File: config.mk
export PLATFORM = asap7
export DESIGN_NAME = nanov_periph_out
export DESIGN_NICKNAME = d
export VERILOG_FILES = /design/src/rtl/nanov_pkg.sv /design/src/rtl/nanov_led_mux.sv /design/src/rtl/nanov_periph_out.sv
export SDC_FILE = /design/constraint.sdc
export NUM_CORES = 1
export LEC_CHECK = 0
export BUFFER_PORTS_ARGS = -buffer_cell BUFx2_ASAP7_75t_R
export CORE_MARGIN = 1
export CORE_UTILIZATION = 56
export CORNER = WC
export CTS_BUF_LIST = BUFx8_ASAP7_75t_R
export CTS_CLUSTER_DIAMETER = 20
export CTS_CLUSTER_SIZE = 8
export DETAILED_ROUTE_END_ITERATION = 16
export PLACE_DENSITY = 0.79
export SYNTH_ARGS = -nofsm -noshare
export SYNTH_HDL_FRONTEND = slang
export SYNTH_SLANG_ARGS = --single-unit
export TNS_END_PERCENT = 30
File: constraint.sdc
# times in ps, capacitances in fF
create_clock -name clk -period 1919 [get_ports clk]
set_clock_uncertainty 15 [all_clocks]
set_input_delay 95.95 -clock clk [delete_from_list [all_inputs] [get_ports clk]]
set_output_delay 95.95 -clock clk [all_outputs]
set_load 5 [all_outputs]
File: src/rtl/nanov_pkg.sv
// Shared definitions for the nanoV output peripheral: select byte, bit-op encodings,
// scan state encoding and the small datapath helpers used by the register bank.
package nanov_pkg;

    localparam logic [7:0] BASE_ADDR_HI = 8'h10;

    typedef enum logic [1:0] {
        OP_WRITE  = 2'b00,
        OP_SET    = 2'b01,
        OP_CLR    = 2'b10,
        OP_TOGGLE = 2'b11
    } op_e;

    typedef enum logic {
        ST_BLANK = 1'b0,
        ST_SHOW  = 1'b1
    } scan_state_e;

    // The CPU shifts store data out LSB-last, so the received word arrives mirrored.
    function automatic logic [31:0] bitrev32(input logic [31:0] d);
        logic [31:0] r;
        r = '0;
        for (int unsigned i = 0; i < 32; i++) begin
            r[i] = d[31-i];
        end
        return r;
    endfunction

    function automatic logic [31:0] apply_op(input op_e op, input logic [31:0] cur,
                                             input logic [31:0] d);
        logic [31:0] r;
        case (op)
            OP_WRITE:  r = d;
            OP_SET:    r = cur | d;
            OP_CLR:    r = cur & ~d;
            OP_TOGGLE: r = cur ^ d;
            default:   r = cur;
        endcase
        return r;
    endfunction

endpackage

File: src/rtl/nanov_led_mux.sv
// Column-multiplexed LED scanner: alternates dark gaps and lit columns, showing one
// frame snapshot of the source word per full sweep so a frame never tears.
module nanov_led_mux
    import nanov_pkg::*;
#(
    parameter int NUM_COLS = 4,
    parameter int ROW_W    = 8,
    parameter int DWELL    = 4096,
    parameter int BLANK    = 64
) (
    input  logic                clk,
    input  logic                rst,
    input  logic [31:0]         frame,
    output logic [ROW_W-1:0]    leds,
    output logic [NUM_COLS-1:0] lcol
);

    localparam int CNT_MAX = (DWELL > BLANK) ? DWELL : BLANK;
    localparam int CNT_W   = $clog2(CNT_MAX + 1);
    localparam int COL_W   = (NUM_COLS > 1) ? $clog2(NUM_COLS) : 1;

    localparam logic [CNT_W-1:0] DWELL_END = CNT_W'(DWELL - 1);
    localparam logic [CNT_W-1:0] BLANK_END = CNT_W'((BLANK > 0) ? BLANK - 1 : 0);
    localparam logic [COL_W-1:0] COL_LAST  = COL_W'(NUM_COLS - 1);

    scan_state_e         r_state;
    logic [CNT_W-1:0]    r_cnt;
    logic [COL_W-1:0]    r_col;
    logic [31:0]         r_snap;
    logic [ROW_W-1:0]    r_leds;
    logic [NUM_COLS-1:0] r_lcol;

    logic [31:0]         w_src;

    // Column 0 starts a new frame, so it must display the word being snapshotted now.
    assign w_src = (r_col == '0) ? frame : r_snap;

    always_ff @(posedge clk or posedge rst) begin
        if (rst) begin
            r_state <= ST_BLANK;
            r_cnt   <= '0;
            r_col   <= '0;
            r_snap  <= '0;
            r_leds  <= '0;
            r_lcol  <= '0;
        end else begin
            case (r_state)
                ST_BLANK: begin
                    if (r_cnt == BLANK_END) begin
                        r_state <= ST_SHOW;
                        r_cnt   <= '0;
                        r_lcol  <= NUM_COLS'(1) << r_col;
                        r_leds  <= w_src[ROW_W*r_col +: ROW_W];
                        if (r_col == '0) begin
                            r_snap <= frame;
                        end
                    end else begin
                        r_cnt <= r_cnt + CNT_W'(1);
                    end
                end
                ST_SHOW: begin
                    if (r_cnt == DWELL_END) begin
                        r_state <= ST_BLANK;
                        r_cnt   <= '0;
                        r_lcol  <= '0;
                        r_leds  <= '0;
                        r_col   <= (r_col == COL_LAST) ? '0 : r_col + COL_W'(1);
                    end else begin
                        r_cnt <= r_cnt + CNT_W'(1);
                    end
                end
                default: r_state <= ST_BLANK;
            endcase
        end
    end

    assign leds = r_leds;
    assign lcol = r_lcol;

endmodule

File: src/rtl/nanov_periph_out.sv
// nanoV memory-mapped output peripheral: address decode, register bank with
// write/set/clear/toggle access, write strobes, and LED matrix driven from register 0.
module nanov_periph_out
    import nanov_pkg::*;
#(
    parameter logic [7:0] BASE_HI  = BASE_ADDR_HI,
    parameter int         NUM_REGS = 4,
    parameter int         REVERSE  = 1,
    parameter int         NUM_COLS = 4,
    parameter int         ROW_W    = 8,
    parameter int         DWELL    = 4096,
    parameter int         BLANK    = 64
) (
    input  logic                     clk,
    input  logic                     rst,
    input  logic                     latch_addr,
    input  logic                     latch_data,
    input  logic [31:0]              raw_data,
    output logic [32*NUM_REGS-1:0]   regs,
    output logic [NUM_REGS-1:0]      wr_pulse,
    output logic [ROW_W-1:0]         leds,
    output logic [NUM_COLS-1:0]      lcol
);

    logic                r_sel;
    logic [7:0]          r_addr;
    logic [31:0]         r_regs [NUM_REGS];
    logic [NUM_REGS-1:0] r_wr_pulse;

    logic [5:0]          w_idx;
    op_e                 w_op;
    logic [31:0]         w_data;
    logic                w_write;

    assign w_idx   = r_addr[7:2];
    assign w_op    = op_e'(r_addr[1:0]);
    assign w_data  = (REVERSE != 0) ? bitrev32(raw_data) : raw_data;
    assign w_write = latch_data & r_sel;

    // Data phase reads the sel/addr registered earlier, so a same-cycle address only
    // affects later stores.
    always_ff @(posedge clk or posedge rst) begin
        if (rst) begin
            r_sel  <= 1'b0;
            r_addr <= '0;
        end else if (latch_addr) begin
            if (raw_data[31:24] == BASE_HI) begin
                r_sel  <= 1'b1;
                r_addr <= raw_data[7:0];
            end else begin
                r_sel  <= 1'b0;
            end
        end
    end

    // Indices at or above NUM_REGS match no bank entry and are silently dropped.
    always_ff @(posedge clk or posedge rst) begin
        if (rst) begin
            for (int unsigned i = 0; i < NUM_REGS; i++) begin
                r_regs[i] <= '0;
            end
            r_wr_pulse <= '0;
        end else begin
            for (int unsigned i = 0; i < NUM_REGS; i++) begin
                if (w_write && (w_idx == 6'(i))) begin
                    r_regs[i]     <= apply_op(w_op, r_regs[i], w_data);
                    r_wr_pulse[i] <= 1'b1;
                end else begin
                    r_wr_pulse[i] <= 1'b0;
                end
            end
        end
    end

    always_comb begin
        regs = '0;
        for (int unsigned i = 0; i < NUM_REGS; i++) begin
            regs[32*i +: 32] = r_regs[i];
        end
    end

    assign wr_pulse = r_wr_pulse;

    nanov_led_mux #(
        .NUM_COLS (NUM_COLS),
        .ROW_W    (ROW_W),
        .DWELL    (DWELL),
        .BLANK    (BLANK)
    ) u_led_mux (
        .clk   (clk),
        .rst   (rst),
        .frame (r_regs[0]),
        .leds  (leds),
        .lcol  (lcol)
    );

endmodule

# == Yosys cells after proc, flatten, opt, wreduce, memory -nomap -nowiden ==
# Cells that the tools add are included.
# totals
output_inout_bits,144
ff_bits,201
wordCells,78
# classes
addsub,2
shifts,2
reduce_logical,11
n_mux,23
bitwise,15
n_eq_ne,12
# op_table
op,count
$pmux 32 s4,4
$and 32x32->32,4
$or 32x32->32,4
$xor 32x32->32,4
$mux 32,1
$not 32->32,1
$shiftx 32x6->8,1
$mux 13,2
$pmux 13 s2,1
$mux 8,2
$pmux 8 s2,1
$add 13x1->13 const B,1
$eq 13x12->1 const B,1
$eq 13x6->1 const B,1
$eq 6x2->1 const B,2
$eq 8x5->1 const B,1
$mux 4,2
$pmux 4 s2,1
$reduce_and 2->1,4
$mux 1,7
$eq 2x2->1 const B,3
$eq 6x1->1 const B,1
$logic_not 6->1,1
$logic_and 1x1->1,4
10 further kinds,11

# == Logic depth before layout (Yosys ltp) ==
# Gate-level depths: netlist of run 1.
# depth
ltp_word,5
mapped_depth,7
depth_no_buf,4

# == Hierarchy ==
# From an unflattened synthesis of run 1, not the netlist that was laid out.
# unflattened
hier_cells,1440
hier_area_um2,184.787
# modules_own_cells
module,n_inst,cells_per_inst,area_each_um2,seq_area_each_um2
nanov_periph_out,1,1173,145.946,53.450
nanov_led_mux,1,267,38.841,19.712

# == Worst setup path before layout of run 1 ==
# No wires, ideal clock.
# synth_timing
path_type,register to register
from,register u_led_mux.r_cnt[0]
to,register u_led_mux.r_snap[10]
n_path_buf,2
setup_slack_ps,1491.0
period_less_slack_ps,428.0
arrival_time_ps,375.1
path_stages_with_launch,7
t_required_ps,1866.1
cell_sequence,DFFASRHQNx1 > OR5x1 > OR2x2 > BUFx6f > BUFx2 > OA21x2 > AOI21x1
# synth_between
elab_chain_len,2
# synth_lines
element,line_no,source
"start, declared",nanov_led_mux.sv:27,logic [CNT_W-1:0] r_cnt;
"start signal, assigned",nanov_led_mux.sv:58,r_cnt <= r_cnt + CNT_W'(1);
"start signal, assigned",nanov_led_mux.sv:69,r_cnt <= r_cnt + CNT_W'(1);
$eq 13x6->1,nanov_led_mux.sv:49,if (r_cnt == BLANK_END) begin
$reduce_and 2->1 (no source line),--,
"end signal, assigned",nanov_led_mux.sv:55,r_snap <= frame;
"end, declared",nanov_led_mux.sv:29,logic [31:0] r_snap;
# No other way between the ends.
# A chain may end at the register's enable or synchronous reset.

# == Final worst setup path of run 1 ==
# layout_timing
from,register r_addr[3]
to,register r_regs (netlist bit regs[94])
# layout_between
elab_chain_len,2
# layout_lines
element,line_no,source
"start, declared",nanov_periph_out.sv:26,logic [7:0] r_addr;
"start signal, assigned",nanov_periph_out.sv:49,r_addr <= raw_data[7:0];
$eq 6x2->1,nanov_periph_out.sv:65,if (w_write && (w_idx == 6'(i))) begin
$logic_and 1x1->1,nanov_periph_out.sv:65,
"end signal, assigned by index",nanov_periph_out.sv:66,"r_regs[i] <= apply_op(w_op, r_regs[i], w_data);"
"end, declared",nanov_periph_out.sv:27,logic [31:0] r_regs [NUM_REGS];
# No other way between the ends.

==> run summary, run 1 <==
Worst Hold Class: input pin to asynchronous set/reset pin
Crit. path cell count: 5
Port Buf Inserts: 179
Tot GR Track Use: 13.34%
CTS Hold Buffers Added: 0
Synthesis Warnings: 1
Post-synthesis cell count: 1,194
Die Ht: 19.56 um
Antenna-violating nets left: 0
Max Slew Vio Count: 14
Number of vias per cell: 8.430
Largest net degree at the start of global routing: 101
RePlAce Congestion: 0.5854
Failing checks: max-slew violations
Slew HR: -1.097%
Skew-Pair Late Insertion Delay: 100 ps
Xor-xnor portion of the synthesized cell area: 0.8359%
Critical path required time: 1968 ps
Seq pwr share: 40.5%
Sequential area share after synthesis: 42.37%
Top Family by Delay on Critical Path: buffers and inverters
Final core utilization: 64.67%
Critical path origin: r_addr[3]$_DFFE_PP0P_
P_leak: 2214 nW
Setup_tns: 0 ps
Psw: 0.00005835 W
PwrDens: 836.6 nW/um^2
CP Cell Sequence: INVx2 -> AND5x1 -> BUFx2 -> AO21x1 -> AO221x1
Number of global-route vias before repair: 11,981
Initial DRC Count: 567
ANT cells: 0
Status: finished, violations left
Pre-Repair DR Iteration Count: 5
Via count: 13,724
GR Overflow Total: 0
R2R depth: 5
Maximum vdd drop: 463.1 uV
Slew @ Worst Pin: 323.5 ps
Chip Width: 19.56 um
Num ports: 180
CTS tree: built
DR DRC count: 0
CTS resizes: 0
Critical R2R Launch: r_addr[3]$_DFFE_PP0P_
Asr flop ratio synth: 100.0%
Critical path's largest stage delay: 162 ps
DR WL/cell: 2.643 um
Final setup viols: 0
FILL cells: 1,587
Hold_ws: 26.51 ps
Proportion of power drawn by the clock network: 41.9%
Sw frac: 35.67%
Synth Register Bits: 193
Element type at the critical path end: flop
Hold Vio Cnt, Final: 0
Post-synthesis simple-gate area fraction: 15.31%
Syn Area/Cell: 0.1446 sq um
Complex-gate fraction of the synthesized area: 31.54%
Top_reg_cell synth: DFFASRHQNx1
Tmin final: 666.0 ps
Reg-to-reg slack, setup: 1253 ps
Total wire length: 4302 um
CTS root buf: BUFx8
R2R Path End: regs[94]$_DFFE_PP0P_
Total of max-cap violations: 0
RSZ-0062 raised after global routing: false
Worst Path Buf+Inv: 2
Critical path startpoint category: flop
CTS Buf Count: 17
Crit path to: regs[94]$_DFFE_PP0P_
Final worst-path setup slack: 1253 ps
Nets: 1,523
Worst-path clk slew: 33 ps
# rows: 64
Initial Utilization: 57.11%
Achievable frequency: 1502 MHz
Final period util: 34.71%
Inst Count DP: 1,596
Core area: 302.3 sq um
Mapped cell area: 172.7 sq um
Internal power: 0.0001030 W
Ratio of cells with drive above 1 in the final layout: 35.20%
Die footprint: 382.6 sq um
Critical Path AT: 715 ps
Max clock buf depth: 2
Area Growth Syn to Fin: 13.23%
Critical path class: flop to flop
Worst path slowest cell: AND5x1
Pre-CTS setup slack: 1267 ps
Final HPWL DP: 2955 um
H-tree Lvls: 4
Post-CTS Repair Setup Buffers: 0
Logic pwr share: 17.5%
Adder-Cell Fraction of Synth Area: 0%
Crit path max fanout: 33
Largest family of logic cells by synthesized area: compound AO/OA/AOI/OAI gates
Final Non-Filler Cells: 1,628
First-pass GRT wire length: 6555 um
Netlist cell types: 38
Clock sink count: 193
power by group through the flow:
stage,Sequential [W],Combinational (W),Clock (W)
finish,0.0000663,0.0000287,0.0000686
detailed placement,0.0000681,0.0000283,0
global placement,0.0000680,0.0000282,0
floorplan,0.0000684,0.0000229,0
CTS,0.0000663,0.0000284,0.0000681
global route,0.0000664,0.0000300,0.0000709
layout make-up:
| type | count | area, sq um | area share (%) |
|---|---|---|---|
| inverter | 167 | 7.407 | 3.788 |
| tap | 128 | 3.732 | 1.909 |
| clock buffer | 18 | 3.149 | 1.611 |
| timing repair buffer | 193 | 14.23 | 7.278 |
| sequential | 193 | 73.16 | 37.42 |
| clock inverter | 14 | 3.062 | 1.566 |
| multi-input combinational | 722 | 82.33 | 42.11 |
| tie | 193 | 8.442 | 4.318 |
cell usage after synthesis (2+ instances only):
master       count  area, sq um
AND2x2         130        11.37
AND2x4           2       0.2916
AND3x1           5       0.4374
AND4x1           5       0.5103
AND5x1           4       0.4666
AO21x1          29        2.537
AO221x1         56        8.165
AO221x2         12        1.925
AO222x2         56        9.798
AO22x1          90        11.81
AO22x2          10        1.458
AO32x1          34        3.966
AOI21x1         84        9.798
BUFx2           74        5.395
BUFx3           15        1.312
BUFx4f           5       0.5832
BUFx6f          16        2.333
DFFASRHQNx1    193        73.16
INVx1          167        7.305
NAND2x1         70        6.124
NOR2x1          13        1.137
OA211x2          8       0.9331
OA21x2          34        3.470
OAI21x1          3       0.3499
OR2x2           36        3.149
OR3x1           22        1.925
OR4x1            2       0.2041
OR5x1            2       0.2333
XOR2x2           8        1.283
through the flow:
step | total power (W) | cell area, sq um
2_1_floorplan | 0.00009137 | 181.1
3_3_place_gp | 0.00009619 | 189.3
3_5_place_dp | 0.00009640 | 189.3
4_1_cts | 0.0001628 | 195.5
5_1_grt | 0.0001673 | 195.5
6_report | 0.0001636 | 195.5
per-layer routing:
layer	wire length [um]	vias to the layer above	share of wire (%)	global-route usage, %
M1	-	4669	-	-
M2	1393	7640	32	31.47
M3	2210	1282	51	27.88
M4	581	133	14	2.911
M5	117	0	2.7	2.848
M6	0	0	0	0
M7	0	-	0	0
layout by cell type, fill, tap and decap left out, types with 4 or more instances in the layout:
cell type,synthesis,routed
AO222x2,56,56
AO221x2,12,12
AO32x1,34,34
AO22x2,10,10
OA21x2,34,34
INVx1,167,164
AOI21x1,84,84
AO221x1,56,56
AO22x1,90,90
XOR2x2,8,8
NAND2x1,70,70
NOR2x1,13,13
AND3x1,5,5
OR2x2,36,36
OA211x2,8,8
BUFx8,0,18
OR3x1,22,22
DFFASRHQNx1,193,193
AND4x1,5,5
AO21x1,29,29
BUFx2,74,188
TIEHIx1,1,193
AND2x2,130,130
AND5x1,4,4
kinds of logic after synthesis:
kind of cell | after synthesis
and+or+nand+nor | 295
AOI/OAI and AO/OA | 418
other | 1
xor gates and xnor gates | 9
DFF | 193
buffers and inverters | 278
state kept, by name, summed over array words and instances (netlist names), 2 cells and up:
name              count
wr_pulse              4
u_led_mux.lcol        4
u_led_mux.leds        8
r_addr                8
regs                128
u_led_mux.r_cnt      13
u_led_mux.r_col       2
u_led_mux.r_snap     24
worst min path at each step:
stage,start,end,cells past startpoint
3_5_place_dp,u_led_mux.r_cnt[0]$_DFF_PP0_,u_led_mux.r_cnt[0]$_DFF_PP0_,0
6_report,rst,regs[101]$_DFFE_PP0P_,2
3_3_place_gp,u_led_mux.r_cnt[0]$_DFF_PP0_,u_led_mux.r_cnt[0]$_DFF_PP0_,0
5_1_grt,raw_data[0],regs[127]$_DFFE_PP0P_,2
2_1_floorplan,u_led_mux.r_cnt[0]$_DFF_PP0_,u_led_mux.r_cnt[0]$_DFF_PP0_,0
4_1_cts,latch_addr,r_sel$_DFFE_PP0P_,3
(Power assumes the default switching activity.)
==> run 2, diff against run 1 <==
==> constraint.sdc (replaced) <==
# times in ps, capacitances in fF
create_clock -name clk -period 650 [get_ports clk]
set_clock_uncertainty 15 [all_clocks]
set_input_delay 32.5 -clock clk [delete_from_list [all_inputs] [get_ports clk]]
set_output_delay 32.5 -clock clk [all_outputs]
set_load 5 [all_outputs]
==> run summary, run 2 (synthesis results as in run 1) <==
Max clock buf depth: 2
Critical path required time: 700 ps
Clock sink count: 193
FILL cells: 1,522
Maximum vdd drop: 1399 uV
Inst Count DP: 1,604
Final setup viols: 0
Total of max-cap violations: 0
Initial DRC Count: 574
Worst Hold Class: input pin to flop
PwrDens: 2419 nW/um^2
Die footprint: 382.6 sq um
H-tree Lvls: 4
Critical path's largest stage delay: 112 ps
Total wire length: 4325 um
DR DRC count: 0
CTS Buf Count: 17
Slew HR: 9.987%
Final period util: 79.35%
Worst-path clk slew: 34 ps
Tot GR Track Use: 13.48%
Tmin final: 515.7 ps
Critical Path AT: 565 ps
Achievable frequency: 1939 MHz
# rows: 64
Slew @ Worst Pin: 288.0 ps
Chip Width: 19.56 um
M2 Wirelength: 1403 um
CTS resizes: 0
Final HPWL DP: 2930 um
M4 routed WL: 610 um
Initial Utilization: 57.11%
P_leak: 2285 nW
CTS tree: built
Via count: 13,932
M3 WL: 2169 um
Ratio of cells with drive above 1 in the final layout: 37.45%
Max FFs per register: 128
Port Buf Inserts: 179
Critical path class: flop to flop
Nets: 1,577
Setup_tns: 0 ps
Skew-Pair Late Insertion Delay: 97 ps
Crit path max fanout: 50
Largest net degree at the start of global routing: 99
First-pass GRT wire length: 6590 um
Max Slew Vio Count: 0
CTS root buf: BUFx8
Number of global-route vias before repair: 11,901
Pre-Repair DR Iteration Count: 4
Number of vias per cell: 8.283
Status: complete, no violations
DR WL/cell: 2.571 um
Worst path slowest cell: DFFASRHQNx1
Num ports: 180
GR Overflow Total: 0
CP Cell Sequence: INVx2 -> AND5x1 -> BUFx5 -> AO22x1 -> AO222x2
Hold_ws: 2.971 ps
Most common cell after layout, fill and taps aside: BUFx2
ANT cells: 0
Die Ht: 19.56 um
Critical path startpoint category: flop
Hold Vio Cnt, Final: 0
Core area: 302.3 sq um
Final Non-Filler Cells: 1,682
Area Growth Syn to Fin: 15.36%
Commonest non-fill, non-tap cells in the layout: BUFx2, DFFASRHQNx1, TIEHIx1, INVx1, AND2x2
Antenna-violating nets left: 0
Element type at the critical path end: flop
RSZ-0062 raised after global routing: false
RePlAce Congestion: 0.5806
## run 2: cell types whose count changed in the layout (fill, tap and decap cells not counted)
cell          before  now
CKINVDCx8          2    0
INVx6              2    3
BUFx3              3    4
BUFx5              1    4
CKINVDCx5p33       2    0
INVx5              2    1
INVx8              1    4
CKINVDCx6p67       3    4
BUFx6f             1    2
BUFx2            188  237
## run 2: final cells by class
type	instances	area, sq um	area share (%)
clock buffer	18	3.149	1.581
clock inverter	14	2.552	1.281
inverter	167	7.436	3.733
multi-input combinational	722	82.33	41.33
sequential	193	73.16	36.73
tap	128	3.732	1.874
tie	193	8.442	4.238
timing repair buffer	247	18.39	9.230
## run 2: metal layers
metal | track usage, % | part of all wire (%)
M2 | 31.98 | 32
M3 | 27.63 | 50
M4 | 3.043 | 14
M5 | 3.316 | 3.3
M6 | 0 | 0
M7 | 0 | 0
## run 2: critical path: cells and delay by family, from the launching register on
family          cells  cell delay, ps
buf+inv             2             153
flops               1             112
compound gates      2              95
simple gates        1              85
## run 2: power by group
| part | internal (W) | switching [W] | total (W) |
|---|---|---|---|
| combinational | 0.0000304 | 0.0000535 | 0.0000857 |
| clock | 0.0000871 | 0.000114 | 0.000201 |
| sequential | 0.000190 | 0.00000473 | 0.000195 |
| total | 0.000307 | 0.000172 | 0.000482 |
## run 2: per-stage QoR
stage          total power [W]  util [%]  instance area (sq um)  setup WS (ps)
3_3_place_gp         0.0002801     62.89                  190.1          157.4
5_1_grt              0.0004931     65.89                  199.2          120.8
6_report             0.0004819     65.89                  199.2          134.3
2_1_floorplan        0.0002647         -                  181.1          151.1
4_1_cts              0.0004807     65.84                  199.0          146.0
3_5_place_dp         0.0002808     62.89                  190.1          150.0
## run 2: what timing repair did
action                     in CTS  in global routing
setup endpoints to repair       0                  0
setup buffers                   0                  0
hold endpoints to repair      225                  4
hold buffers                   44                  2
## run 2: path summary, 6_finish.rpt
check                                             start                           end  slack, ps  cells past startpoint
min in group asynchronous                           rst           regs[9]$_DFFE_PP0P_         21                      4
setup reg to reg                  r_addr[3]$_DFFE_PP0P_         regs[115]$_DFFE_PP0P_        134                      5
hold reg to reg            u_led_mux.r_cnt[0]$_DFF_PP0_  u_led_mux.r_cnt[0]$_DFF_PP0_         76                      0
hold / removal                              raw_data[4]         regs[123]$_DFFE_PP0P_          3                      3
setup / recovery                  r_addr[3]$_DFFE_PP0P_         regs[115]$_DFFE_PP0P_        134                      5
max in group asynchronous                           rst          regs[50]$_DFFE_PP0P_        371                      5
